==> src/rtl/multicycle_pkg.sv <==
// Shared types and encodings for the multicycle RV32I-subset control unit.
// Holds the FSM state enum, the supported opcodes, and the field encodings
// driven onto the datapath mux selects.
package multicycle_pkg;

    typedef enum logic [3:0] {
        FETCH, DECODE, EXEC_I, EXEC_R, ALU_WB,
        MEM_ADR, MEM_RD, MEM_WB, MEM_WR, BRANCH
    } state_t;

    localparam logic [6:0] OP_ADDI = 7'b0010011;
    localparam logic [6:0] OP_R    = 7'b0110011;
    localparam logic [6:0] OP_LW   = 7'b0000011;
    localparam logic [6:0] OP_SW   = 7'b0100011;
    localparam logic [6:0] OP_BNE  = 7'b1100011;

    localparam logic [2:0] ALU_ADD = 3'b000;
    localparam logic [2:0] ALU_SUB = 3'b001;

    localparam logic [1:0] IMM_I = 2'b00;
    localparam logic [1:0] IMM_S = 2'b01;
    localparam logic [1:0] IMM_B = 2'b10;

    localparam logic [1:0] SRCA_PC    = 2'b00;
    localparam logic [1:0] SRCA_OLDPC = 2'b01;
    localparam logic [1:0] SRCA_RS1   = 2'b10;

    localparam logic [1:0] SRCB_RS2  = 2'b00;
    localparam logic [1:0] SRCB_IMM  = 2'b01;
    localparam logic [1:0] SRCB_FOUR = 2'b10;

    localparam logic [1:0] RES_ALUOUT = 2'b00;
    localparam logic [1:0] RES_RDATA  = 2'b01;
    localparam logic [1:0] RES_ALU    = 2'b10;

endpackage

==> src/rtl/multicycle_control_if.sv <==
// Control-unit <-> datapath bundle.
//   master (control unit): takes instr/EQ/mem_ready, drives all selects,
//                          enables, mem_req and the instr_done/fault pulses.
//   slave  (datapath/memory side): the mirror image.
interface multicycle_control_if #(parameter int instr_width = 32);
    logic [instr_width-1:0] instr;
    logic                   EQ;
    logic                   mem_ready;
    logic                   mem_req;
    logic                   AdrSrc;
    logic                   IRWrite;
    logic                   PCWrite;
    logic                   PCsrc;
    logic                   RegWrite;
    logic                   MemWrite;
    logic [1:0]             ImmSrc;
    logic [1:0]             ALUsrcA;
    logic [1:0]             ALUsrcB;
    logic [2:0]             ALUctrl;
    logic [1:0]             ResultSrc;
    logic                   instr_done;
    logic                   fault;

    modport master (
        input  instr, EQ, mem_ready,
        output mem_req, AdrSrc, IRWrite, PCWrite, PCsrc, RegWrite, MemWrite,
               ImmSrc, ALUsrcA, ALUsrcB, ALUctrl, ResultSrc, instr_done, fault
    );

    modport slave (
        output instr, EQ, mem_ready,
        input  mem_req, AdrSrc, IRWrite, PCWrite, PCsrc, RegWrite, MemWrite,
               ImmSrc, ALUsrcA, ALUsrcB, ALUctrl, ResultSrc, instr_done, fault
    );
endinterface

==> src/rtl/multicycle_control_alu_decoder.sv <==
// ALU operation decoder (combinational).
//   funct3, funct7b5 (instr[30]), is_rtype in; alu_ctrl out.
// Only R-type funct3=000 with funct7[5] set selects subtract; everything
// else in this subset is an add.
module alu_decoder
    import multicycle_pkg::*;
(
    input  logic [2:0] funct3,
    input  logic       funct7b5,
    input  logic       is_rtype,
    output logic [2:0] alu_ctrl
);
    always_comb begin
        alu_ctrl = ALU_ADD;
        if (is_rtype && funct3 == 3'b000 && funct7b5)
            alu_ctrl = ALU_SUB;
    end
endmodule

==> src/rtl/multicycle_control.sv <==
// Moore control FSM for the multicycle RV32I-subset datapath
// (addi, add/sub, lw, sw, bne).
//   clk  : rising-edge clock
//   rst  : synchronous active-low reset
//   bus  : multicycle_control_if.master (instr/EQ/mem_ready in, all
//          selects, enables, mem_req, instr_done, fault out)
// Outputs decode from state; FETCH write enables and BRANCH PCWrite are
// also qualified by inputs. Memory states stall on mem_ready and abort to
// FETCH with a fault pulse after TIMEOUT_CYCLES waiting cycles.
module multicycle_control
    import multicycle_pkg::*;
#(
    parameter int instr_width    = 32,
    parameter int TIMEOUT_CYCLES = 255
) (
    input  logic clk,
    input  logic rst,
    multicycle_control_if.master bus
);
    localparam int CW = $clog2(TIMEOUT_CYCLES + 1);

    if (TIMEOUT_CYCLES < 1) begin : g_bad_timeout
        $error("TIMEOUT_CYCLES must be at least 1");
    end

    state_t        state;
    logic [CW-1:0] wait_cnt;
    logic [6:0]    opcode;
    logic [2:0]    alu_ctrl_r;
    logic          wait_st;
    logic          timeout;
    logic          legal;

    assign opcode  = bus.instr[6:0];
    assign wait_st = (state == FETCH) || (state == MEM_RD) || (state == MEM_WR);
    // A late mem_ready on the limit cycle still completes the access.
    assign timeout = wait_st && !bus.mem_ready && (wait_cnt == CW'(TIMEOUT_CYCLES));
    assign legal   = (opcode == OP_ADDI) || (opcode == OP_R) || (opcode == OP_LW) ||
                     (opcode == OP_SW) || (opcode == OP_BNE);

    alu_decoder u_alu_dec (
        .funct3   (bus.instr[14:12]),
        .funct7b5 (bus.instr[30]),
        .is_rtype (opcode == OP_R),
        .alu_ctrl (alu_ctrl_r)
    );

    always_ff @(posedge clk) begin
        if (!rst) begin
            state    <= FETCH;
            wait_cnt <= '0;
        end else begin
            // Counter only runs while stalled in a memory state.
            if (!wait_st || bus.mem_ready || timeout) wait_cnt <= '0;
            else                                     wait_cnt <= wait_cnt + 1'b1;

            case (state)
                FETCH:   if (bus.mem_ready) state <= DECODE;
                DECODE: begin
                    case (opcode)
                        OP_ADDI:      state <= EXEC_I;
                        OP_R:         state <= EXEC_R;
                        OP_LW, OP_SW: state <= MEM_ADR;
                        OP_BNE:       state <= BRANCH;
                        default:      state <= FETCH;
                    endcase
                end
                EXEC_I, EXEC_R: state <= ALU_WB;
                MEM_ADR: state <= (opcode == OP_LW) ? MEM_RD : MEM_WR;
                MEM_RD: begin
                    if (bus.mem_ready)  state <= MEM_WB;
                    else if (timeout)   state <= FETCH;
                end
                MEM_WR:  if (bus.mem_ready || timeout) state <= FETCH;
                default: state <= FETCH;
            endcase
        end
    end

    always_comb begin
        bus.mem_req    = 1'b0;
        bus.AdrSrc     = 1'b0;
        bus.IRWrite    = 1'b0;
        bus.PCWrite    = 1'b0;
        bus.PCsrc      = 1'b0;
        bus.RegWrite   = 1'b0;
        bus.MemWrite   = 1'b0;
        bus.ImmSrc     = IMM_I;
        bus.ALUsrcA    = SRCA_PC;
        bus.ALUsrcB    = SRCB_RS2;
        bus.ALUctrl    = ALU_ADD;
        bus.ResultSrc  = RES_ALUOUT;
        bus.instr_done = 1'b0;
        bus.fault      = 1'b0;
        // Everything held low during reset so no write escapes mid-instruction.
        if (rst) begin
            case (state)
                FETCH: begin
                    bus.mem_req   = 1'b1;
                    bus.ALUsrcB   = SRCB_FOUR;
                    bus.ResultSrc = RES_ALU;
                    bus.IRWrite   = bus.mem_ready;
                    bus.PCWrite   = bus.mem_ready;
                    bus.fault     = timeout;
                end
                DECODE: begin
                    bus.ALUsrcA = SRCA_OLDPC;
                    bus.ALUsrcB = SRCB_IMM;
                    bus.ImmSrc  = IMM_B;
                    bus.fault   = !legal;
                end
                EXEC_I: begin
                    bus.ALUsrcA = SRCA_RS1;
                    bus.ALUsrcB = SRCB_IMM;
                end
                EXEC_R: begin
                    bus.ALUsrcA = SRCA_RS1;
                    bus.ALUctrl = alu_ctrl_r;
                end
                ALU_WB: begin
                    bus.RegWrite   = 1'b1;
                    bus.instr_done = 1'b1;
                end
                MEM_ADR: begin
                    bus.ALUsrcA = SRCA_RS1;
                    bus.ALUsrcB = SRCB_IMM;
                    bus.ImmSrc  = (opcode == OP_SW) ? IMM_S : IMM_I;
                end
                MEM_RD: begin
                    bus.mem_req = 1'b1;
                    bus.AdrSrc  = 1'b1;
                    bus.fault   = timeout;
                end
                MEM_WB: begin
                    bus.ResultSrc  = RES_RDATA;
                    bus.RegWrite   = 1'b1;
                    bus.instr_done = 1'b1;
                end
                MEM_WR: begin
                    bus.mem_req    = 1'b1;
                    bus.MemWrite   = 1'b1;
                    bus.AdrSrc     = 1'b1;
                    bus.instr_done = bus.mem_ready;
                    bus.fault      = timeout;
                end
                BRANCH: begin
                    bus.ALUsrcA    = SRCA_RS1;
                    bus.ALUctrl    = ALU_SUB;
                    bus.PCsrc      = 1'b1;
                    bus.PCWrite    = !bus.EQ;
                    bus.instr_done = 1'b1;
                end
                default: ;
            endcase
        end
    end
endmodule

==> src/flat_wrapper.sv <==
// flat-port wrapper written by rule: the top's interface ports become plain ports
module multicycle_control_flat import multicycle_pkg::*;
#(
    parameter int instr_width    = 32,
    parameter int TIMEOUT_CYCLES = 255
)
  (clk, rst, bus_instr, bus_EQ, bus_mem_ready, bus_mem_req, bus_AdrSrc, bus_IRWrite, bus_PCWrite, bus_PCsrc, bus_RegWrite, bus_MemWrite, bus_ImmSrc, bus_ALUsrcA, bus_ALUsrcB, bus_ALUctrl, bus_ResultSrc, bus_instr_done, bus_fault);
  multicycle_control_if #(.instr_width(instr_width)) bus_i ();
  input  logic clk;
  input  logic rst;
  input wire logic [$bits(bus_i.instr)-1:0] bus_instr;
  input wire logic [$bits(bus_i.EQ)-1:0] bus_EQ;
  input wire logic [$bits(bus_i.mem_ready)-1:0] bus_mem_ready;
  output wire logic [$bits(bus_i.mem_req)-1:0] bus_mem_req;
  output wire logic [$bits(bus_i.AdrSrc)-1:0] bus_AdrSrc;
  output wire logic [$bits(bus_i.IRWrite)-1:0] bus_IRWrite;
  output wire logic [$bits(bus_i.PCWrite)-1:0] bus_PCWrite;
  output wire logic [$bits(bus_i.PCsrc)-1:0] bus_PCsrc;
  output wire logic [$bits(bus_i.RegWrite)-1:0] bus_RegWrite;
  output wire logic [$bits(bus_i.MemWrite)-1:0] bus_MemWrite;
  output wire logic [$bits(bus_i.ImmSrc)-1:0] bus_ImmSrc;
  output wire logic [$bits(bus_i.ALUsrcA)-1:0] bus_ALUsrcA;
  output wire logic [$bits(bus_i.ALUsrcB)-1:0] bus_ALUsrcB;
  output wire logic [$bits(bus_i.ALUctrl)-1:0] bus_ALUctrl;
  output wire logic [$bits(bus_i.ResultSrc)-1:0] bus_ResultSrc;
  output wire logic [$bits(bus_i.instr_done)-1:0] bus_instr_done;
  output wire logic [$bits(bus_i.fault)-1:0] bus_fault;
  assign bus_i.instr = bus_instr;
  assign bus_i.EQ = bus_EQ;
  assign bus_i.mem_ready = bus_mem_ready;
  assign bus_mem_req = bus_i.mem_req;
  assign bus_AdrSrc = bus_i.AdrSrc;
  assign bus_IRWrite = bus_i.IRWrite;
  assign bus_PCWrite = bus_i.PCWrite;
  assign bus_PCsrc = bus_i.PCsrc;
  assign bus_RegWrite = bus_i.RegWrite;
  assign bus_MemWrite = bus_i.MemWrite;
  assign bus_ImmSrc = bus_i.ImmSrc;
  assign bus_ALUsrcA = bus_i.ALUsrcA;
  assign bus_ALUsrcB = bus_i.ALUsrcB;
  assign bus_ALUctrl = bus_i.ALUctrl;
  assign bus_ResultSrc = bus_i.ResultSrc;
  assign bus_instr_done = bus_i.instr_done;
  assign bus_fault = bus_i.fault;
  multicycle_control #(.instr_width(instr_width), .TIMEOUT_CYCLES(TIMEOUT_CYCLES)) u_core (.clk(clk), .rst(rst), .bus(bus_i));
endmodule
==> config.mk <==
export PLATFORM = ihp-sg13g2
export DESIGN_NAME = multicycle_control_flat
export DESIGN_NICKNAME = d
export VERILOG_FILES = /design/src/rtl/multicycle_pkg.sv /design/src/rtl/multicycle_control_if.sv /design/src/rtl/multicycle_control_alu_decoder.sv /design/src/rtl/multicycle_control.sv /design/src/flat_wrapper.sv
export SDC_FILE = /design/constraint.sdc
export NUM_CORES = 1
export LEC_CHECK = 0
export ABC_AREA = 1
export BUFFER_PORTS_ARGS = -buffer_cell sg13g2_buf_2
export CORE_AREA = 20 20 83 86
export CTS_CLUSTER_DIAMETER = 120
export DETAILED_ROUTE_END_ITERATION = 12
export DIE_AREA = 0 0 103 106
export GPL_TIMING_DRIVEN = 0
export PLACE_DENSITY_LB_ADDON = 0.12
export SETUP_SLACK_MARGIN = 0.5
export SYNTH_ARGS = -nofsm -noshare
export SYNTH_HDL_FRONTEND = slang
export SYNTH_SLANG_ARGS = --single-unit
==> constraint.sdc <==
create_clock -name clk -period 2.3 [get_ports clk]
set_clock_uncertainty 0.15 [all_clocks]
set_input_delay 0.115 -clock clk [delete_from_list [all_inputs] [get_ports clk]]
set_output_delay 0.115 -clock clk [all_outputs]
set_load 0.01 [all_outputs]
Word level (Yosys, flattened, before mapping)
Cells that the tools add are included.
{"block": "word_totals", "register_bits": 12, "in_bits": 36}
{"block": "op_classes", "mux": 37, "add_sub_neg": 1, "n_bitwise": 1, "n_reduce_logical": 29, "n_eq_ne": 18}
{"op": "one-hot mux 4 bit (6 select lines)", "n": 1}
{"op": "2-to-1 mux 4 bit", "n": 5}
{"op": "2-to-1 mux 1 bit", "n": 17}
{"op": "equality test 4 x 3 -> 1 bit, second input constant", "n": 4}
{"op": "one-hot mux 2 bit (2 select lines)", "n": 4}
{"op": "one-hot mux 4 bit (4 select lines)", "n": 1}
{"op": "equality test 7 x 6 -> 1 bit, second input constant", "n": 2}
{"op": "OR reduction 2 bit", "n": 5}
{"op": "logical OR 1 bit", "n": 9}
{"op": "OR reduction 3 bit", "n": 3}
{"op": "adder 8 x 1 -> 8 bit, second input constant", "n": 1}
{"op": "equality test 4 x 2 -> 1 bit, second input constant", "n": 2}
{"op": "equality test 4 bit, second input constant", "n": 2}
{"op": "equality test 8 bit, second input constant", "n": 1}
{"op": "2-to-1 mux 2 bit", "n": 4}
{"op": "one-hot mux 1 bit (2 select lines)", "n": 4}
{"op": "equality test 7 x 2 -> 1 bit, second input constant", "n": 1}
{"op": "equality test 7 x 5 -> 1 bit, second input constant", "n": 1}
{"op": "equality test 7 bit, second input constant", "n": 1}
{"op": "equality test 4 x 1 -> 1 bit, second input constant", "n": 1}
{"op": "logical AND 1 bit", "n": 4}
{"op": "zero test 1 bit", "n": 4}
{"op": "zero test 4 bit", "n": 1}
{"op": "!= test 2 bit, second input constant", "n": 2}
{"op": "other kinds (6)", "n": 6}

Depth between registers and ports, before layout
Gate-level depths: netlist (run 1).
{"block": "depth", "word_depth": 8, "depth_mapped": 10, "depth_no_buf": 10}

By module
A second synthesis (run 1) with hierarchy kept.
{"block": "hier_totals", "hier_cells": 144, "hier_area_um2": 1652.9}
{"mod": "multicycle_control", "cells_per_inst": 137, "instances": 1, "area_per_inst_um2": 1594.9}
{"mod": "alu_decoder", "cells_per_inst": 7, "instances": 1, "area_per_inst_um2": 58.1}

Least setup slack after synthesis (run 1)
OpenSTA, ideal clock, no wires.
{"block": "synth_path", "kind": "register to register", "start": "reg u_core.state[1]", "end": "reg u_core.wait_cnt[4]", "stages_incl_launch_ff": 9, "setup_slack_ns": 1.142, "arrival_ns": 0.890, "synth_period_minus_slack_ns": 1.158, "cell_sequence": "dfrbpq_1 inv_4 nor2_1 nand2_1 and3_1 nor2_2 nand2_2 nor2_2 and3_1"}
{"block": "synth_between", "elab_chain_len": 7}
{"element": "from (decl)", "line_no": "multicycle_control.sv:26", "source": "state_t state;"}
{"element": "from (signal assigned)", "line_no": "multicycle_control.sv:69", "source": "MEM_ADR: state <= (opcode == OP_LW) ? MEM_RD : MEM_WR;"}
{"element": "equality test 4 x 3 -> 1 bit or zero test 4 bit (tied branches)", "line_no": "multicycle_control.sv:35", "source": "assign wait_st = (state == FETCH) || (state == MEM_RD) || (state == MEM_WR);"}
{"element": "logical OR 1 bit", "line_no": "multicycle_control.sv:35"}
{"element": "logical OR 1 bit (*)", "line_no": "multicycle_control.sv:35"}
{"element": "zero test 1 bit or logical AND 1 bit (tied branches)", "line_no": "multicycle_control.sv:54, multicycle_control.sv:37"}
{"element": "logical OR 1 bit or logical AND 1 bit (tied branches)", "line_no": "multicycle_control.sv:54, multicycle_control.sv:37"}
{"element": "logical OR 1 bit (*)", "line_no": "multicycle_control.sv:54", "source": "if (!wait_st || bus.mem_ready || timeout) wait_cnt <= '0;"}
{"element": "OR reduction 2 bit (no source line) (*)"}
{"element": "to (signal assigned)", "line_no": "multicycle_control.sv:55", "source": "else wait_cnt <= wait_cnt + 1'b1;"}
{"element": "to (decl)", "line_no": "multicycle_control.sv:27", "source": "logic [CW-1:0] wait_cnt;"}
Mark *: on every way between the ends. The rest lies on a longest branch, timed or not.
A chain may end at the register's enable or synchronous reset.

Final worst setup path (run 1)
{"block": "layout_path", "start": "reg u_core.wait_cnt[0]", "end": "out bus_fault"}
{"block": "layout_between", "elab_chain_len": 4}
{"element": "equality test 8 bit", "line_no": "multicycle_control.sv:37", "source": "assign timeout = wait_st && !bus.mem_ready && (wait_cnt == CW'(TIMEOUT_CYCLES));"}
{"element": "logical AND 1 bit", "line_no": "multicycle_control.sv:37"}
{"element": "one-hot mux 1 bit (2 select lines)", "line_no": "multicycle_control.sv:97", "source": "case (state)"}
{"element": "2-to-1 mux 1 bit", "line_no": "multicycle_control.sv:96", "source": "if (rst) begin"}
{"element": "to (decl)", "line_no": "flat_wrapper.sv:27", "source": "output wire logic [$bits(bus_i.fault)-1:0] bus_fault;"}
No other way between the ends.

==> flow_summary.html, run 1 <==
<table>
<tr><th>Metric</th><th>Value</th></tr>
<tr><th colspan="2">Run status</th></tr>
<tr><td>Status</td><td>finished clean</td></tr>
<tr><th colspan="2">Synthesis</th></tr>
<tr><td>Top cells by instance count after synthesis</td><td>sg13g2_nand2_1, sg13g2_nor2_1, sg13g2_inv_1</td></tr>
<tr><td>Number of warnings issued by yosys</td><td>1</td></tr>
<tr><td>Syn Inst Count</td><td>134</td></tr>
<tr><td>Yosys reg bits</td><td>12</td></tr>
<tr><td>Proportion of netlist area held by the largest area contributor</td><td>36.3%</td></tr>
<tr><td>Cell area after synthesis</td><td>1620 um2</td></tr>
<tr><td>Post-synthesis cell type with the largest combined area</td><td>sg13g2_dfrbpq_1</td></tr>
<tr><td>Top cells by area in the synthesized netlist</td><td>sg13g2_dfrbpq_1, sg13g2_nand2_1, sg13g2_nor2_1, sg13g2_inv_1, sg13g2_nand3_1</td></tr>
<tr><td>Predominant post-synthesis flop cell</td><td>sg13g2_dfrbpq_1</td></tr>
<tr><td>Post-synthesis sequential area ratio</td><td>36.3%</td></tr>
<tr><td>Library cells used by synthesis</td><td>24</td></tr>
<tr><td>Average cell area after synthesis</td><td>12.1 um2</td></tr>
<tr><th colspan="2">STA</th></tr>
<tr><td>Final hold vios</td><td>0</td></tr>
<tr><td>Unrepaired setup endpoints after global routing</td><td>no</td></tr>
<tr><td>Max-fanout violation count</td><td>0</td></tr>
<tr><td>Share of the clock period used by the worst path after layout</td><td>66.6%</td></tr>
<tr><td>Headroom to the max-slew limit</td><td>91.5%</td></tr>
<tr><td>Transition time of the tightest slew-check pin</td><td>213 ps</td></tr>
<tr><td>Final setup violation count</td><td>0</td></tr>
<tr><td>Fmax</td><td>653 MHz</td></tr>
<tr><td>Pins Over Slew Limit</td><td>0</td></tr>
<tr><td>Final critical delay including setup and external delays</td><td>1530 ps</td></tr>
<tr><td>Setup total negative slack</td><td>0 ps</td></tr>
<tr><th colspan="2">Setup path</th></tr>
<tr><td>Type of element capturing the critical path</td><td>output port</td></tr>
<tr><td>Critical path data arrival time</td><td>1270 ps</td></tr>
<tr><td>Crit path buffers/inverters</td><td>3</td></tr>
<tr><td>Required time of the critical path</td><td>2040 ps</td></tr>
<tr><td>Max Fanout on Critical Path</td><td>4</td></tr>
<tr><td>Kind of start point of the critical path</td><td>flip-flop</td></tr>
<tr><td>Cell with the biggest individual delay on the critical path</td><td>sg13g2_dfrbpq_1</td></tr>
<tr><td>Critical path, cell by cell</td><td>nand2_2 -&gt; nor3_2 -&gt; nand3_1 -&gt; nor2b_2 -&gt; inv_1 -&gt; nor2_2 -&gt; inv_1 -&gt; o21ai_1 -&gt; buf_2</td></tr>
<tr><td>Cell class contributing the biggest share of worst-path delay</td><td>simple AND/OR/NAND/NOR gates</td></tr>
<tr><td>Worst setup path class</td><td>reg2out</td></tr>
<tr><td>Critical Path Max Stage Delay</td><td>220 ps</td></tr>
<tr><td>Most used cell, CP</td><td>sg13g2_inv_1</td></tr>
<tr><th colspan="2">Detailed routing</th></tr>
<tr><td>Total Wirelength</td><td>3370 um</td></tr>
<tr><td>Detailed Routing Iterations Pass 1</td><td>4</td></tr>
<tr><td>Detailed-route via count</td><td>904</td></tr>
<tr><td>Routed length on Metal3</td><td>1550 um</td></tr>
<tr><td>Average via count per standard cell</td><td>4.94</td></tr>
<tr><td>Number of design-rule violations left by the first detailed-router iteration</td><td>34</td></tr>
<tr><td>Routed length per instance</td><td>18.4 um</td></tr>
<tr><td>ANT nets after route</td><td>0</td></tr>
<tr><td>Metal2 wire length</td><td>1780 um</td></tr>
<tr><td>Amount of wire on Metal4 after detailed routing</td><td>35 um</td></tr>
<tr><td>DRC violation count after routing</td><td>0</td></tr>
<tr><th colspan="2">Power and ir drop</th></tr>
<tr><td>Power Density</td><td>211 nW/um2</td></tr>
<tr><td>Largest voltage drop on the vdd net</td><td>1.49 mV</td></tr>
<tr><td>Leakage power</td><td>0.116 uW</td></tr>
<tr><th colspan="2">Die</th></tr>
<tr><td>Area enclosed by the die boundary</td><td>10,900 um2</td></tr>
<tr><td>Core area</td><td>3770 um2</td></tr>
<tr><td>Starting density of the core</td><td>42.9%</td></tr>
<tr><td>Boundary Pins</td><td>56</td></tr>
<tr><td>Die Height</td><td>106 um</td></tr>
<tr><td>Num rows</td><td>16</td></tr>
<tr><td>Count of inserted tapcells</td><td>0</td></tr>
<tr><td>Width of the die</td><td>103 um</td></tr>
<tr><th colspan="2">Cells and area</th></tr>
<tr><td>Number of diodes added for antenna fixing</td><td>0</td></tr>
<tr><td>Share of post-route cells with drive strength above 1</td><td>27.3%</td></tr>
<tr><td>Count of fill cells added during filler insertion</td><td>229</td></tr>
<tr><td>Total Nets Final</td><td>221</td></tr>
<tr><td>Area of combinational cells with multiple inputs</td><td>862 um2</td></tr>
<tr><td>Layout overhead on the synthesized area</td><td>26.4%</td></tr>
<tr><td>Finished Core Util</td><td>54.3%</td></tr>
<tr><td>Sequential standard cell area</td><td>588 um2</td></tr>
<tr><th colspan="2">Clock tree</th></tr>
<tr><td>H-tree depth reported by CTS</td><td>1</td></tr>
<tr><td>Maximum buffer depth of the clock tree</td><td>2</td></tr>
<tr><td>Clock root buffer</td><td>sg13g2_buf_2</td></tr>
<tr><td>Clock buffers created by TritonCTS</td><td>3</td></tr>
<tr><td>Insertion delay of the later-clocked pin in the worst-skew pair</td><td>170 ps</td></tr>
<tr><td>TritonCTS clock tree</td><td>built</td></tr>
<tr><td>Number of gates resized after cts</td><td>0</td></tr>
<tr><td>Count of hold-fix buffers inserted at cts</td><td>1</td></tr>
<tr><td>Clock-pin slew on the worst setup and hold paths</td><td>70 ps</td></tr>
<tr><td>Post-CTS setup buffer count</td><td>0</td></tr>
<tr><td>Clock sinks</td><td>12</td></tr>
<tr><th colspan="2">GRT</th></tr>
<tr><td>All-layer global routing usage</td><td>4.64%</td></tr>
<tr><td>Pin count of the biggest net entering global routing</td><td>9</td></tr>
<tr><td>Total congestion overflow after global routing</td><td>0</td></tr>
<tr><td>Number of antenna violations at the first check in global routing</td><td>0</td></tr>
<tr><td>Via count of the first global-routing pass</td><td>945</td></tr>
<tr><td>Global-route wire length before repair</td><td>5590 um</td></tr>
<tr><th colspan="2">Run</th></tr>
<tr><td>Max Cap Violations</td><td>0</td></tr>
<tr><th colspan="2">Placed design</th></tr>
<tr><td>Dpl hpwl</td><td>2930 um</td></tr>
<tr><td>RD Place Congestion</td><td>0.530</td></tr>
<tr><td># port buffers</td><td>32</td></tr>
<tr><th colspan="2">Hold path</th></tr>
<tr><td>Tightest Hold Check Type</td><td>in2reg</td></tr>
</table>
-- area by class of cell --
class	count	share of cell area, %
Multi-Input combinational cell	95	42.1
Sequential cell	12	28.7
Timing Repair Buffer	34	15.3
Inverter	21	6.20
Tie cell	14	4.96
Buffer	4	1.42
Clock buffer	3	1.33
-- routing by layer --
metal / part of all wire, % / track usage, %
Metal2: 53 / 11.4
Metal3: 46 / 7.60
Metal4: 1.0 / 0.184
Metal5: 0 / 0
-- flip-flops by register name (all words and copies together) (netlist names) --
name / cells
u_core.wait_cnt: 8
u_core.state: 4
-- worst reg2reg max path, stage delays in order, from the launching register on --
cell	delay (ps)
sg13g2_dfrbpq_1	240
sg13g2_inv_1	50
sg13g2_nor2_1	140
sg13g2_nand2_1	110
sg13g2_and3_1	110
sg13g2_nor2_2	100
sg13g2_nand2_2	90
sg13g2_nor2_2	110
sg13g2_inv_4	60
sg13g2_nor3_2	70
-- metrics by stage --
stage               power [uW]  cells  hold WS (ps)  cell area, um2  setup WS, ps
floorplan                  338    146          50.8            1710          1140
global placement           368    178           119            2000           995
detailed placement         370    179           147            2000           960
CTS                        435    183          49.4            2050           743
global route               451    183          61.6            2050           607
finish                     431    183          54.5            2050           769
-- final timing paths --
path / start / cells past startpoint / slack, ps / end
worst max-delay path: u_core.wait_cnt[0] / 9 / 770 / bus_fault
worst min register to register: u_core.wait_cnt[0] / 1 / 150 / u_core.wait_cnt[0]
worst max register to register: u_core.state[2] / 9 / 950 / u_core.wait_cnt[2]
worst min-delay path: bus_mem_ready / 4 / 50 / u_core.wait_cnt[6]
-- power breakdown --
part	internal [uW]	switching, uW
clock network	26.1	40.3
logic	31.6	42.8
registers	287	3.36
total	345	86.5
-- kinds of logic (layout without fill, tap and decap cells) --
group | Yosys count | after routing | synth area share (%)
AO/OA/AOI/OAI | 11 | 11 | 6.49
buffers and inverters | 25 | 62 | 9.63
flip-flops | 12 | 12 | 36.3
other | 2 | 14 | 0.896
AND/OR/NAND/NOR | 84 | 84 | 46.7
-- layout by cell type (no fill, tap or decap), types with 2 or more instances in the layout --
master           instances
sg13g2_buf_2            35
sg13g2_inv_4             2
sg13g2_a21oi_1           6
sg13g2_nand2_1          19
sg13g2_nand2_2           3
sg13g2_nand3_1          10
sg13g2_nand2b_1          5
sg13g2_nor2_2            3
sg13g2_o21ai_1           4
sg13g2_buf_1             5
sg13g2_tiehi            12
sg13g2_nand3b_1          2
sg13g2_nor2_1           19
sg13g2_and3_1            3
sg13g2_inv_1            18
sg13g2_tielo             2
sg13g2_nor3_2            4
sg13g2_nor2b_1           3
sg13g2_dfrbpq_1         12
sg13g2_nor3_1           10
Note: power is estimated with default switching activity, not from simulation.
==> inputs of run 2 (changes only) <==
==> constraint.sdc (replaced) <==
create_clock -name clk -period 1.6 [get_ports clk]
set_clock_uncertainty 0.15 [all_clocks]
set_input_delay 0.08 -clock clk [delete_from_list [all_inputs] [get_ports clk]]
set_output_delay 0.08 -clock clk [all_outputs]
set_load 0.01 [all_outputs]
==> flow_summary.html, run 2 (same netlist as run 1, synthesis figures left out) <==
<table>
<tr><th>Metric</th><th>Value</th></tr>
<tr><th colspan="2">Power and ir drop</th></tr>
<tr><td>Power Density</td><td>254 nW/um2 (was 211 nW/um2)</td></tr>
<tr><td>Leakage power</td><td>0.0832 uW (was 0.116 uW)</td></tr>
<tr><td>Largest voltage drop on the vdd net</td><td>2.42 mV (was 1.49 mV)</td></tr>
<tr><th colspan="2">STA</th></tr>
<tr><td>Transition time of the tightest slew-check pin</td><td>229 ps (was 213 ps)</td></tr>
<tr><td>Share of the clock period used by the worst path after layout</td><td>84.9%</td></tr>
<tr><td>Unrepaired setup endpoints after global routing</td><td>yes (was no)</td></tr>
<tr><td>Final hold vios</td><td>0 (unchanged)</td></tr>
<tr><td>Final setup violation count</td><td>0 (unchanged)</td></tr>
<tr><td>Setup total negative slack</td><td>0 ps (unchanged)</td></tr>
<tr><td>Max-fanout violation count</td><td>0 (unchanged)</td></tr>
<tr><td>Pins Over Slew Limit</td><td>0 (unchanged)</td></tr>
<tr><td>Headroom to the max-slew limit</td><td>90.9% (was 91.5%)</td></tr>
<tr><td>Fmax</td><td>737 MHz</td></tr>
<tr><td>Final critical delay including setup and external delays</td><td>1360 ps</td></tr>
<tr><th colspan="2">Detailed routing</th></tr>
<tr><td>Routed length per instance</td><td>19.0 um (was 18.4 um)</td></tr>
<tr><td>Total Wirelength</td><td>4650 um (was 3370 um)</td></tr>
<tr><td>Number of design-rule violations left by the first detailed-router iteration</td><td>64 (was 34)</td></tr>
<tr><td>Average via count per standard cell</td><td>4.80 (was 4.94)</td></tr>
<tr><td>ANT nets after route</td><td>0 (unchanged)</td></tr>
<tr><td>Detailed Routing Iterations Pass 1</td><td>4 (unchanged)</td></tr>
<tr><td>Detailed-route via count</td><td>1,171 (was 904)</td></tr>
<tr><td>DRC violation count after routing</td><td>0 (unchanged)</td></tr>
<tr><th colspan="2">Clock tree</th></tr>
<tr><td>Clock-pin slew on the worst setup and hold paths</td><td>70 ps (about the same)</td></tr>
<tr><td>H-tree depth reported by CTS</td><td>1 (unchanged)</td></tr>
<tr><td>Clock buffers created by TritonCTS</td><td>3 (unchanged)</td></tr>
<tr><td>Maximum buffer depth of the clock tree</td><td>2 (unchanged)</td></tr>
<tr><td>Clock root buffer</td><td>sg13g2_buf_2 (unchanged)</td></tr>
<tr><td>Clock sinks</td><td>12 (unchanged)</td></tr>
<tr><td>TritonCTS clock tree</td><td>built (unchanged)</td></tr>
<tr><td>Insertion delay of the later-clocked pin in the worst-skew pair</td><td>170 ps (about the same)</td></tr>
<tr><th colspan="2">Placed design</th></tr>
<tr><td>RD Place Congestion</td><td>0.520 (was 0.530)</td></tr>
<tr><td>Total placed cells including tap cells</td><td>179 (unchanged)</td></tr>
<tr><td># port buffers</td><td>32 (unchanged)</td></tr>
<tr><td>Dpl hpwl</td><td>3020 um (was 2930 um)</td></tr>
<tr><th colspan="2">Setup path</th></tr>
<tr><td>Reg2reg start</td><td>u_core.wait_cnt[0] (was u_core.state[2])</td></tr>
<tr><td>Worst setup path class</td><td>reg2reg (was reg2out)</td></tr>
<tr><td>Required time of the critical path</td><td>1500 ps (was 2040 ps)</td></tr>
<tr><td>Type of element capturing the critical path</td><td>flip-flop (was output port)</td></tr>
<tr><td>Launching element of the worst setup path</td><td>u_core.wait_cnt[0] (unchanged)</td></tr>
<tr><td>Max Fanout on Critical Path</td><td>2 (was 4)</td></tr>
<tr><td>Kind of start point of the critical path</td><td>flip-flop (unchanged)</td></tr>
<tr><td>Critical path data arrival time</td><td>1250 ps (was 1270 ps)</td></tr>
<tr><th colspan="2">Run status</th></tr>
<tr><td>Status</td><td>finished clean (unchanged)</td></tr>
<tr><th colspan="2">Die</th></tr>
<tr><td>Num rows</td><td>16 (unchanged)</td></tr>
<tr><td>Area enclosed by the die boundary</td><td>10,900 um2 (unchanged)</td></tr>
<tr><td>Boundary Pins</td><td>56 (unchanged)</td></tr>
<tr><td>Count of inserted tapcells</td><td>0 (unchanged)</td></tr>
<tr><td>Die Height</td><td>106 um (unchanged)</td></tr>
<tr><td>Core area</td><td>3770 um2 (unchanged)</td></tr>
<tr><td>Width of the die</td><td>103 um (unchanged)</td></tr>
<tr><td>Starting density of the core</td><td>42.9% (unchanged)</td></tr>
<tr><th colspan="2">Cells and area</th></tr>
<tr><td>Layout Cells excl Fill</td><td>244 (was 183)</td></tr>
<tr><td>Largest registers ranked by flip-flop count</td><td>u_core.wait_cnt (8), u_core.state (4) (unchanged)</td></tr>
<tr><td>Most used cells in the layout excluding fill and tap cells</td><td>sg13g2_buf_1, sg13g2_buf_2, sg13g2_nor2_2, sg13g2_tiehi (was sg13g2_buf_2, sg13g2_nand2_1, sg13g2_nor2_1, sg13g2_inv_1)</td></tr>
<tr><td>Layout overhead on the synthesized area</td><td>66.2% (was 26.4%)</td></tr>
<tr><td>Most common cell after layout, fill and taps aside</td><td>sg13g2_buf_1 (was sg13g2_buf_2)</td></tr>
<tr><td>Largest register by flop count</td><td>u_core.wait_cnt (unchanged)</td></tr>
<tr><td>Finished Core Util</td><td>71.3% (was 54.3%)</td></tr>
<tr><td>Flip-flop count of the largest register after layout</td><td>8 (unchanged)</td></tr>
<tr><td>Number of diodes added for antenna fixing</td><td>0 (unchanged)</td></tr>
<tr><td>Share of post-route cells with drive strength above 1</td><td>41.4% (was 27.3%)</td></tr>
<tr><td>Total Nets Final</td><td>281 (was 221)</td></tr>
<tr><th colspan="2">Hold path</th></tr>
<tr><td>Tightest Hold Check Type</td><td>in2reg (unchanged)</td></tr>
<tr><td>Hold path start</td><td>bus_instr[5] (was bus_mem_ready)</td></tr>
<tr><th colspan="2">GRT</th></tr>
<tr><td>Pin count of the biggest net entering global routing</td><td>9 (unchanged)</td></tr>
<tr><td>Global-route wire length before repair</td><td>6810 um (was 5590 um)</td></tr>
<tr><td>Total congestion overflow after global routing</td><td>0 (unchanged)</td></tr>
<tr><td>All-layer global routing usage</td><td>5.64% (was 4.64%)</td></tr>
<tr><td>Number of antenna violations at the first check in global routing</td><td>0 (unchanged)</td></tr>
<tr><td>Via count of the first global-routing pass</td><td>1,084 (was 945)</td></tr>
<tr><th colspan="2">Run</th></tr>
<tr><td>Max Cap Violations</td><td>0 (unchanged)</td></tr>
</table>
[run 2: cell types whose count changed in the layout (fill, tap and decap cells not counted), sizes merged]
cell / delta
buf: +61
[run 2: critical path, cell delays in order (launching register included)]
cell and delay (ps):
sg13g2_dfrbpq_2 200, sg13g2_nand2_2 60, sg13g2_nor3_2 90, sg13g2_nand3_1 160
sg13g2_buf_1 110, sg13g2_buf_1 60, sg13g2_buf_1 60, sg13g2_buf_1 60
sg13g2_buf_1 60, sg13g2_buf_2 80, sg13g2_nor2b_1 70, sg13g2_nor3_1 80
[run 2: layer usage]
layer   global-route usage [%]  vias to the layer above  wire, um  part of all wire (%)
Metal3                    8.13                       25      1850                    40
Metal4                       0                        0        89                   1.9
Metal1                       -                      638         -                     -
Metal2                    15.6                      508      2710                    58
Metal5                       0                        -         0                     0
[run 2: metrics by stage]
stage | instance area, um2 | power [uW] | hold slack, ps | setup slack [ps]
final | 2690 | 685 | 91.9 | 242
after global routing | 2690 | 709 | 121 | 163
after CTS | 2410 | 658 | 66.1 | 282
after detailed placement | 2010 | 534 | 122 | 294
after global placement | 2010 | 530 | 104 | 312
after floorplan | 1720 | 487 | 15.8 | 470
[run 2: where the power goes]
group | switching, uW | internal [uW]
logic | 84.5 | 72.6
registers | 6.29 | 415
clock network | 62.2 | 44.5
[run 2: cell type report]
| class | instances | area, um2 |
|---|---|---|
| Multi-Input combinational cell | 95 | 974 |
| Clock buffer | 4 | 34.5 |
| Sequential cell | 12 | 601 |
| Buffer | 4 | 29.0 |
| Tie cell | 14 | 102 |
| Fill cell | 194 | 1080 |
| Timing Repair Buffer | 94 | 806 |
| Inverter | 21 | 147 |
[run 2: worst paths after layout]
path                        endpoint  slack [ps]  depth (start not counted)
hold reg to reg   u_core.wait_cnt[6]         180                          2
setup / recovery  u_core.wait_cnt[6]         240                         11
hold / removal       u_core.state[0]          90                          5
setup reg to reg  u_core.wait_cnt[6]         240                         11
[run 2: what timing repair did]
action,4_1_cts,5_1_grt
hold endpoints to repair,1,0
resized for setup,22,28
hold buffers,1,0
pin swaps,10,19
cloned,0,0
setup buffers,35,25
setup endpoints to repair,28,30
==> inputs of run 3 (changes only) <==
==> constraint.sdc (replaced) <==
create_clock -name clk -period 1.4 [get_ports clk]
set_clock_uncertainty 0.15 [all_clocks]
set_input_delay 0.07 -clock clk [delete_from_list [all_inputs] [get_ports clk]]
set_output_delay 0.07 -clock clk [all_outputs]
set_load 0.01 [all_outputs]
==> flow_summary.html, run 3 (same netlist as run 1, synthesis figures left out) <==
<table>
<tr><th>Metric</th><th>Value</th></tr>
<tr><th colspan="2">Run status</th></tr>
<tr><td>Status</td><td>finished clean (unchanged)</td></tr>
<tr><th colspan="2">Clock tree</th></tr>
<tr><td>H-tree depth reported by CTS</td><td>1 (unchanged)</td></tr>
<tr><td>Insertion delay of the later-clocked pin in the worst-skew pair</td><td>170 ps (about the same)</td></tr>
<tr><td>Clock sinks</td><td>12 (unchanged)</td></tr>
<tr><td>Maximum buffer depth of the clock tree</td><td>2 (unchanged)</td></tr>
<tr><td>Clock-pin slew on the worst setup and hold paths</td><td>80 ps (was 70 ps)</td></tr>
<tr><td>Clock buffers created by TritonCTS</td><td>3 (unchanged)</td></tr>
<tr><td>TritonCTS clock tree</td><td>built (unchanged)</td></tr>
<tr><td>Clock root buffer</td><td>sg13g2_buf_2 (unchanged)</td></tr>
<tr><th colspan="2">Setup path</th></tr>
<tr><td>Cell class contributing the biggest share of worst-path delay</td><td>buffers and inverters (was simple AND/OR/NAND/NOR gates)</td></tr>
<tr><td>Cell with the biggest individual delay on the critical path</td><td>sg13g2_dfrbpq_2 (unchanged)</td></tr>
<tr><td>Critical path data arrival time</td><td>1290 ps (was 1250 ps)</td></tr>
<tr><td>Most used cell, CP</td><td>sg13g2_buf_1 (unchanged)</td></tr>
<tr><td>Max Fanout on Critical Path</td><td>2 (unchanged)</td></tr>
<tr><td>Worst setup path class</td><td>reg2reg (unchanged)</td></tr>
<tr><td>Setup slack of the worst register-to-register path</td><td>10 ps (was 240 ps)</td></tr>
<tr><td>Kind of start point of the critical path</td><td>flip-flop (unchanged)</td></tr>
<tr><td>Crit path buffers/inverters</td><td>9 (was 6)</td></tr>
<tr><td>Type of element capturing the critical path</td><td>flip-flop (unchanged)</td></tr>
<tr><td>Critical path, cell by cell</td><td>nand2_2 -&gt; buf_1 -&gt; buf_1 -&gt; buf_1 -&gt; buf_1 -&gt; buf_1 -&gt; buf_1 -&gt; buf_1 -&gt; buf_1 -&gt; buf_2 -&gt; nor2_2 -&gt; nor2_2 -&gt; nor3_2 (was nand2_2 -&gt; nor3_2 -&gt; nand3_1 -&gt; buf_1 -&gt; buf_1 -&gt; buf_1 -&gt; buf_1 -&gt; buf_1 -&gt; buf_2 -&gt; nor2b_1 -&gt; nor3_1)</td></tr>
<tr><td>Critical Path Max Stage Delay</td><td>210 ps (was 200 ps)</td></tr>
<tr><td>Required time of the critical path</td><td>1300 ps (was 1500 ps)</td></tr>
<tr><th colspan="2">STA</th></tr>
<tr><td>Share of the clock period used by the worst path after layout</td><td>99.1% (was 84.9%)</td></tr>
<tr><td>Max-fanout violation count</td><td>0 (unchanged)</td></tr>
<tr><td>Crit path setup slack, layout</td><td>12.2 ps (was 242 ps)</td></tr>
<tr><td>Unrepaired setup endpoints after global routing</td><td>yes (unchanged)</td></tr>
<tr><td>Headroom to the max-slew limit</td><td>91.5% (was 90.9%)</td></tr>
<tr><td>Worst hold margin</td><td>96.0 ps (was 91.9 ps)</td></tr>
<tr><td>Pins Over Slew Limit</td><td>0 (unchanged)</td></tr>
<tr><td>Final critical delay including setup and external delays</td><td>1390 ps (was 1360 ps)</td></tr>
<tr><td>Fmax</td><td>721 MHz (was 737 MHz)</td></tr>
<tr><td>Final hold vios</td><td>0 (unchanged)</td></tr>
<tr><td>Final setup violation count</td><td>0 (unchanged)</td></tr>
<tr><td>Setup total negative slack</td><td>0 ps (unchanged)</td></tr>
<tr><td>Transition time of the tightest slew-check pin</td><td>214 ps (was 229 ps)</td></tr>
<tr><th colspan="2">Cells and area</th></tr>
<tr><td>Area of combinational cells with multiple inputs</td><td>996 um2 (was 974 um2)</td></tr>
<tr><td>Most common cell after layout, fill and taps aside</td><td>sg13g2_buf_1 (unchanged)</td></tr>
<tr><td>Finished Core Util</td><td>74.1% (was 71.3%)</td></tr>
<tr><td>Share of post-route cells with drive strength above 1</td><td>44.2% (was 41.4%)</td></tr>
<tr><td>Largest register by flop count</td><td>u_core.wait_cnt (unchanged)</td></tr>
<tr><td>Largest registers ranked by flip-flop count</td><td>u_core.wait_cnt (8), u_core.state (4) (unchanged)</td></tr>
<tr><td>Most used cells in the layout excluding fill and tap cells</td><td>sg13g2_buf_1, sg13g2_buf_2, sg13g2_nor2_2, sg13g2_inv_1, sg13g2_tiehi (was sg13g2_buf_1, sg13g2_buf_2, sg13g2_nor2_2, sg13g2_tiehi)</td></tr>
<tr><td>Sequential standard cell area</td><td>602 um2 (was 601 um2)</td></tr>
<tr><td>Count of fill cells added during filler insertion</td><td>171 (was 194)</td></tr>
<tr><td>Total Nets Final</td><td>286 (was 281)</td></tr>
<tr><td>Number of diodes added for antenna fixing</td><td>0 (unchanged)</td></tr>
<tr><td>Layout overhead on the synthesized area</td><td>72.6% (was 66.2%)</td></tr>
<tr><td>Flip-flop count of the largest register after layout</td><td>8 (unchanged)</td></tr>
<tr><th colspan="2">Hold path</th></tr>
<tr><td>Tightest Hold Check Type</td><td>in2reg (unchanged)</td></tr>
<tr><th colspan="2">Die</th></tr>
<tr><td>Count of inserted tapcells</td><td>0 (unchanged)</td></tr>
<tr><td>Boundary Pins</td><td>56 (unchanged)</td></tr>
<tr><td>Starting density of the core</td><td>42.9% (unchanged)</td></tr>
<tr><td>Num rows</td><td>16 (unchanged)</td></tr>
<tr><td>Width of the die</td><td>103 um (unchanged)</td></tr>
<tr><td>Core area</td><td>3770 um2 (unchanged)</td></tr>
<tr><td>Area enclosed by the die boundary</td><td>10,900 um2 (unchanged)</td></tr>
<tr><td>Die Height</td><td>106 um (unchanged)</td></tr>
<tr><th colspan="2">GRT</th></tr>
<tr><td>Total congestion overflow after global routing</td><td>0 (unchanged)</td></tr>
<tr><td>Pin count of the biggest net entering global routing</td><td>9 (unchanged)</td></tr>
<tr><td>All-layer global routing usage</td><td>6.06% (was 5.64%)</td></tr>
<tr><td>Number of antenna violations at the first check in global routing</td><td>0 (unchanged)</td></tr>
<tr><td>Via count of the first global-routing pass</td><td>1,215 (was 1,084)</td></tr>
<tr><td>Global-route wire length before repair</td><td>7420 um (was 6810 um)</td></tr>
<tr><th colspan="2">Power and ir drop</th></tr>
<tr><td>Internal power component</td><td>618 uW (was 532 uW)</td></tr>
<tr><td>Leakage power</td><td>0.0824 uW (was 0.0832 uW)</td></tr>
<tr><td>Power Density</td><td>285 nW/um2 (was 254 nW/um2)</td></tr>
<tr><td>Switch Pwr</td><td>180 uW (was 153 uW)</td></tr>
<tr><td>Power share of the clock group</td><td>15.7% (was 15.6%)</td></tr>
<tr><td>Switching Share</td><td>22.6% (was 22.3%)</td></tr>
<tr><td>Overall power</td><td>798 uW (was 685 uW)</td></tr>
<tr><td>Comb pwr share</td><td>24.1% (was 22.9%)</td></tr>
<tr><td>Largest voltage drop on the vdd net</td><td>1.74 mV (was 2.42 mV)</td></tr>
<tr><td>Sequential Power Share</td><td>60.2% (was 61.5%)</td></tr>
<tr><th colspan="2">Detailed routing</th></tr>
<tr><td>ANT nets after route</td><td>0 (unchanged)</td></tr>
<tr><td>Average via count per standard cell</td><td>4.86 (was 4.80)</td></tr>
<tr><td>Detailed Routing Iterations Pass 1</td><td>4 (unchanged)</td></tr>
<tr><td>Total Wirelength</td><td>5000 um (was 4650 um)</td></tr>
<tr><td>Amount of wire on Metal4 after detailed routing</td><td>270 um (was 89 um)</td></tr>
<tr><td>Routed length on Metal3</td><td>1940 um (was 1850 um)</td></tr>
<tr><td>Routed length per instance</td><td>20.1 um (was 19.0 um)</td></tr>
<tr><td>Highest signal layer in the routed design</td><td>Metal4 (unchanged)</td></tr>
<tr><td>Detailed-route via count</td><td>1,211 (was 1,171)</td></tr>
<tr><td>Metal2 wire length</td><td>2780 um (was 2710 um)</td></tr>
<tr><td>DRC violation count after routing</td><td>0 (unchanged)</td></tr>
<tr><td>Number of design-rule violations left by the first detailed-router iteration</td><td>107 (was 64)</td></tr>
<tr><th colspan="2">Placed design</th></tr>
<tr><td>RD Place Congestion</td><td>0.535 (was 0.520)</td></tr>
<tr><td>Worst slack at placement</td><td>129 ps (was 294 ps)</td></tr>
<tr><td>Dpl hpwl</td><td>3030 um (was 3020 um)</td></tr>
<tr><td># port buffers</td><td>32 (unchanged)</td></tr>
<tr><th colspan="2">Run</th></tr>
<tr><td>Max Cap Violations</td><td>0 (unchanged)</td></tr>
</table>
-- run 3: worst paths after layout --
path                      startpoint            endpoint  depth (start not counted)
hold / removal          bus_instr[5]     u_core.state[1]                          4
setup reg to reg  u_core.wait_cnt[1]  u_core.wait_cnt[3]                         13
setup / recovery  u_core.wait_cnt[1]  u_core.wait_cnt[3]                         13
hold reg to reg   u_core.wait_cnt[3]  u_core.wait_cnt[3]                          2
-- run 3: area by class of cell --
class,count,area share [%]
Buffer,4,1.04
Clock buffer,4,1.23
Inverter,21,4.93
Multi-Input combinational cell,95,35.6
Sequential cell,12,21.5
Tie cell,14,3.63
Timing Repair Buffer,99,32.0
-- run 3: layer usage --
layer / up-vias / GRT usage [%]
Metal1: 646 / -
Metal2: 521 / 16.5
Metal3: 44 / 8.92
Metal4: 0 / 0
Metal5: - / 0
-- run 3: worst min-delay path, delay by kind of cell --
kind                   cells  cell delay (ps)
AO/OA/AOI/OAI              1               90
AND/OR/NAND/NOR            2              170
buffers and inverters      1               70
-- run 3: timing repair --
item,4_1_cts,5_1_grt
pin swaps,21,22
setup buffers,56,9
setup endpoints to repair,30,30
gates resized for setup,25,19
endpoints found under the hold margin,1,0
hold buffers,1,0
-- run 3: power groups by stage --
stage | sequential, uW | clock [uW] | combinational, uW
3_3_place_gp | 490 | 0 | 125
4_1_cts | 480 | 123 | 171
6_report | 480 | 125 | 192
3_5_place_dp | 490 | 0 | 129
5_1_grt | 480 | 134 | 209
2_1_floorplan | 488 | 0 | 76.0
-- run 3: stage by stage --
step | cells | cell area, um2
floorplan | 146 | 1770
global placement | 178 | 2060
detailed placement | 179 | 2070
CTS | 240 | 2640
global route | 249 | 2800
finish | 249 | 2800
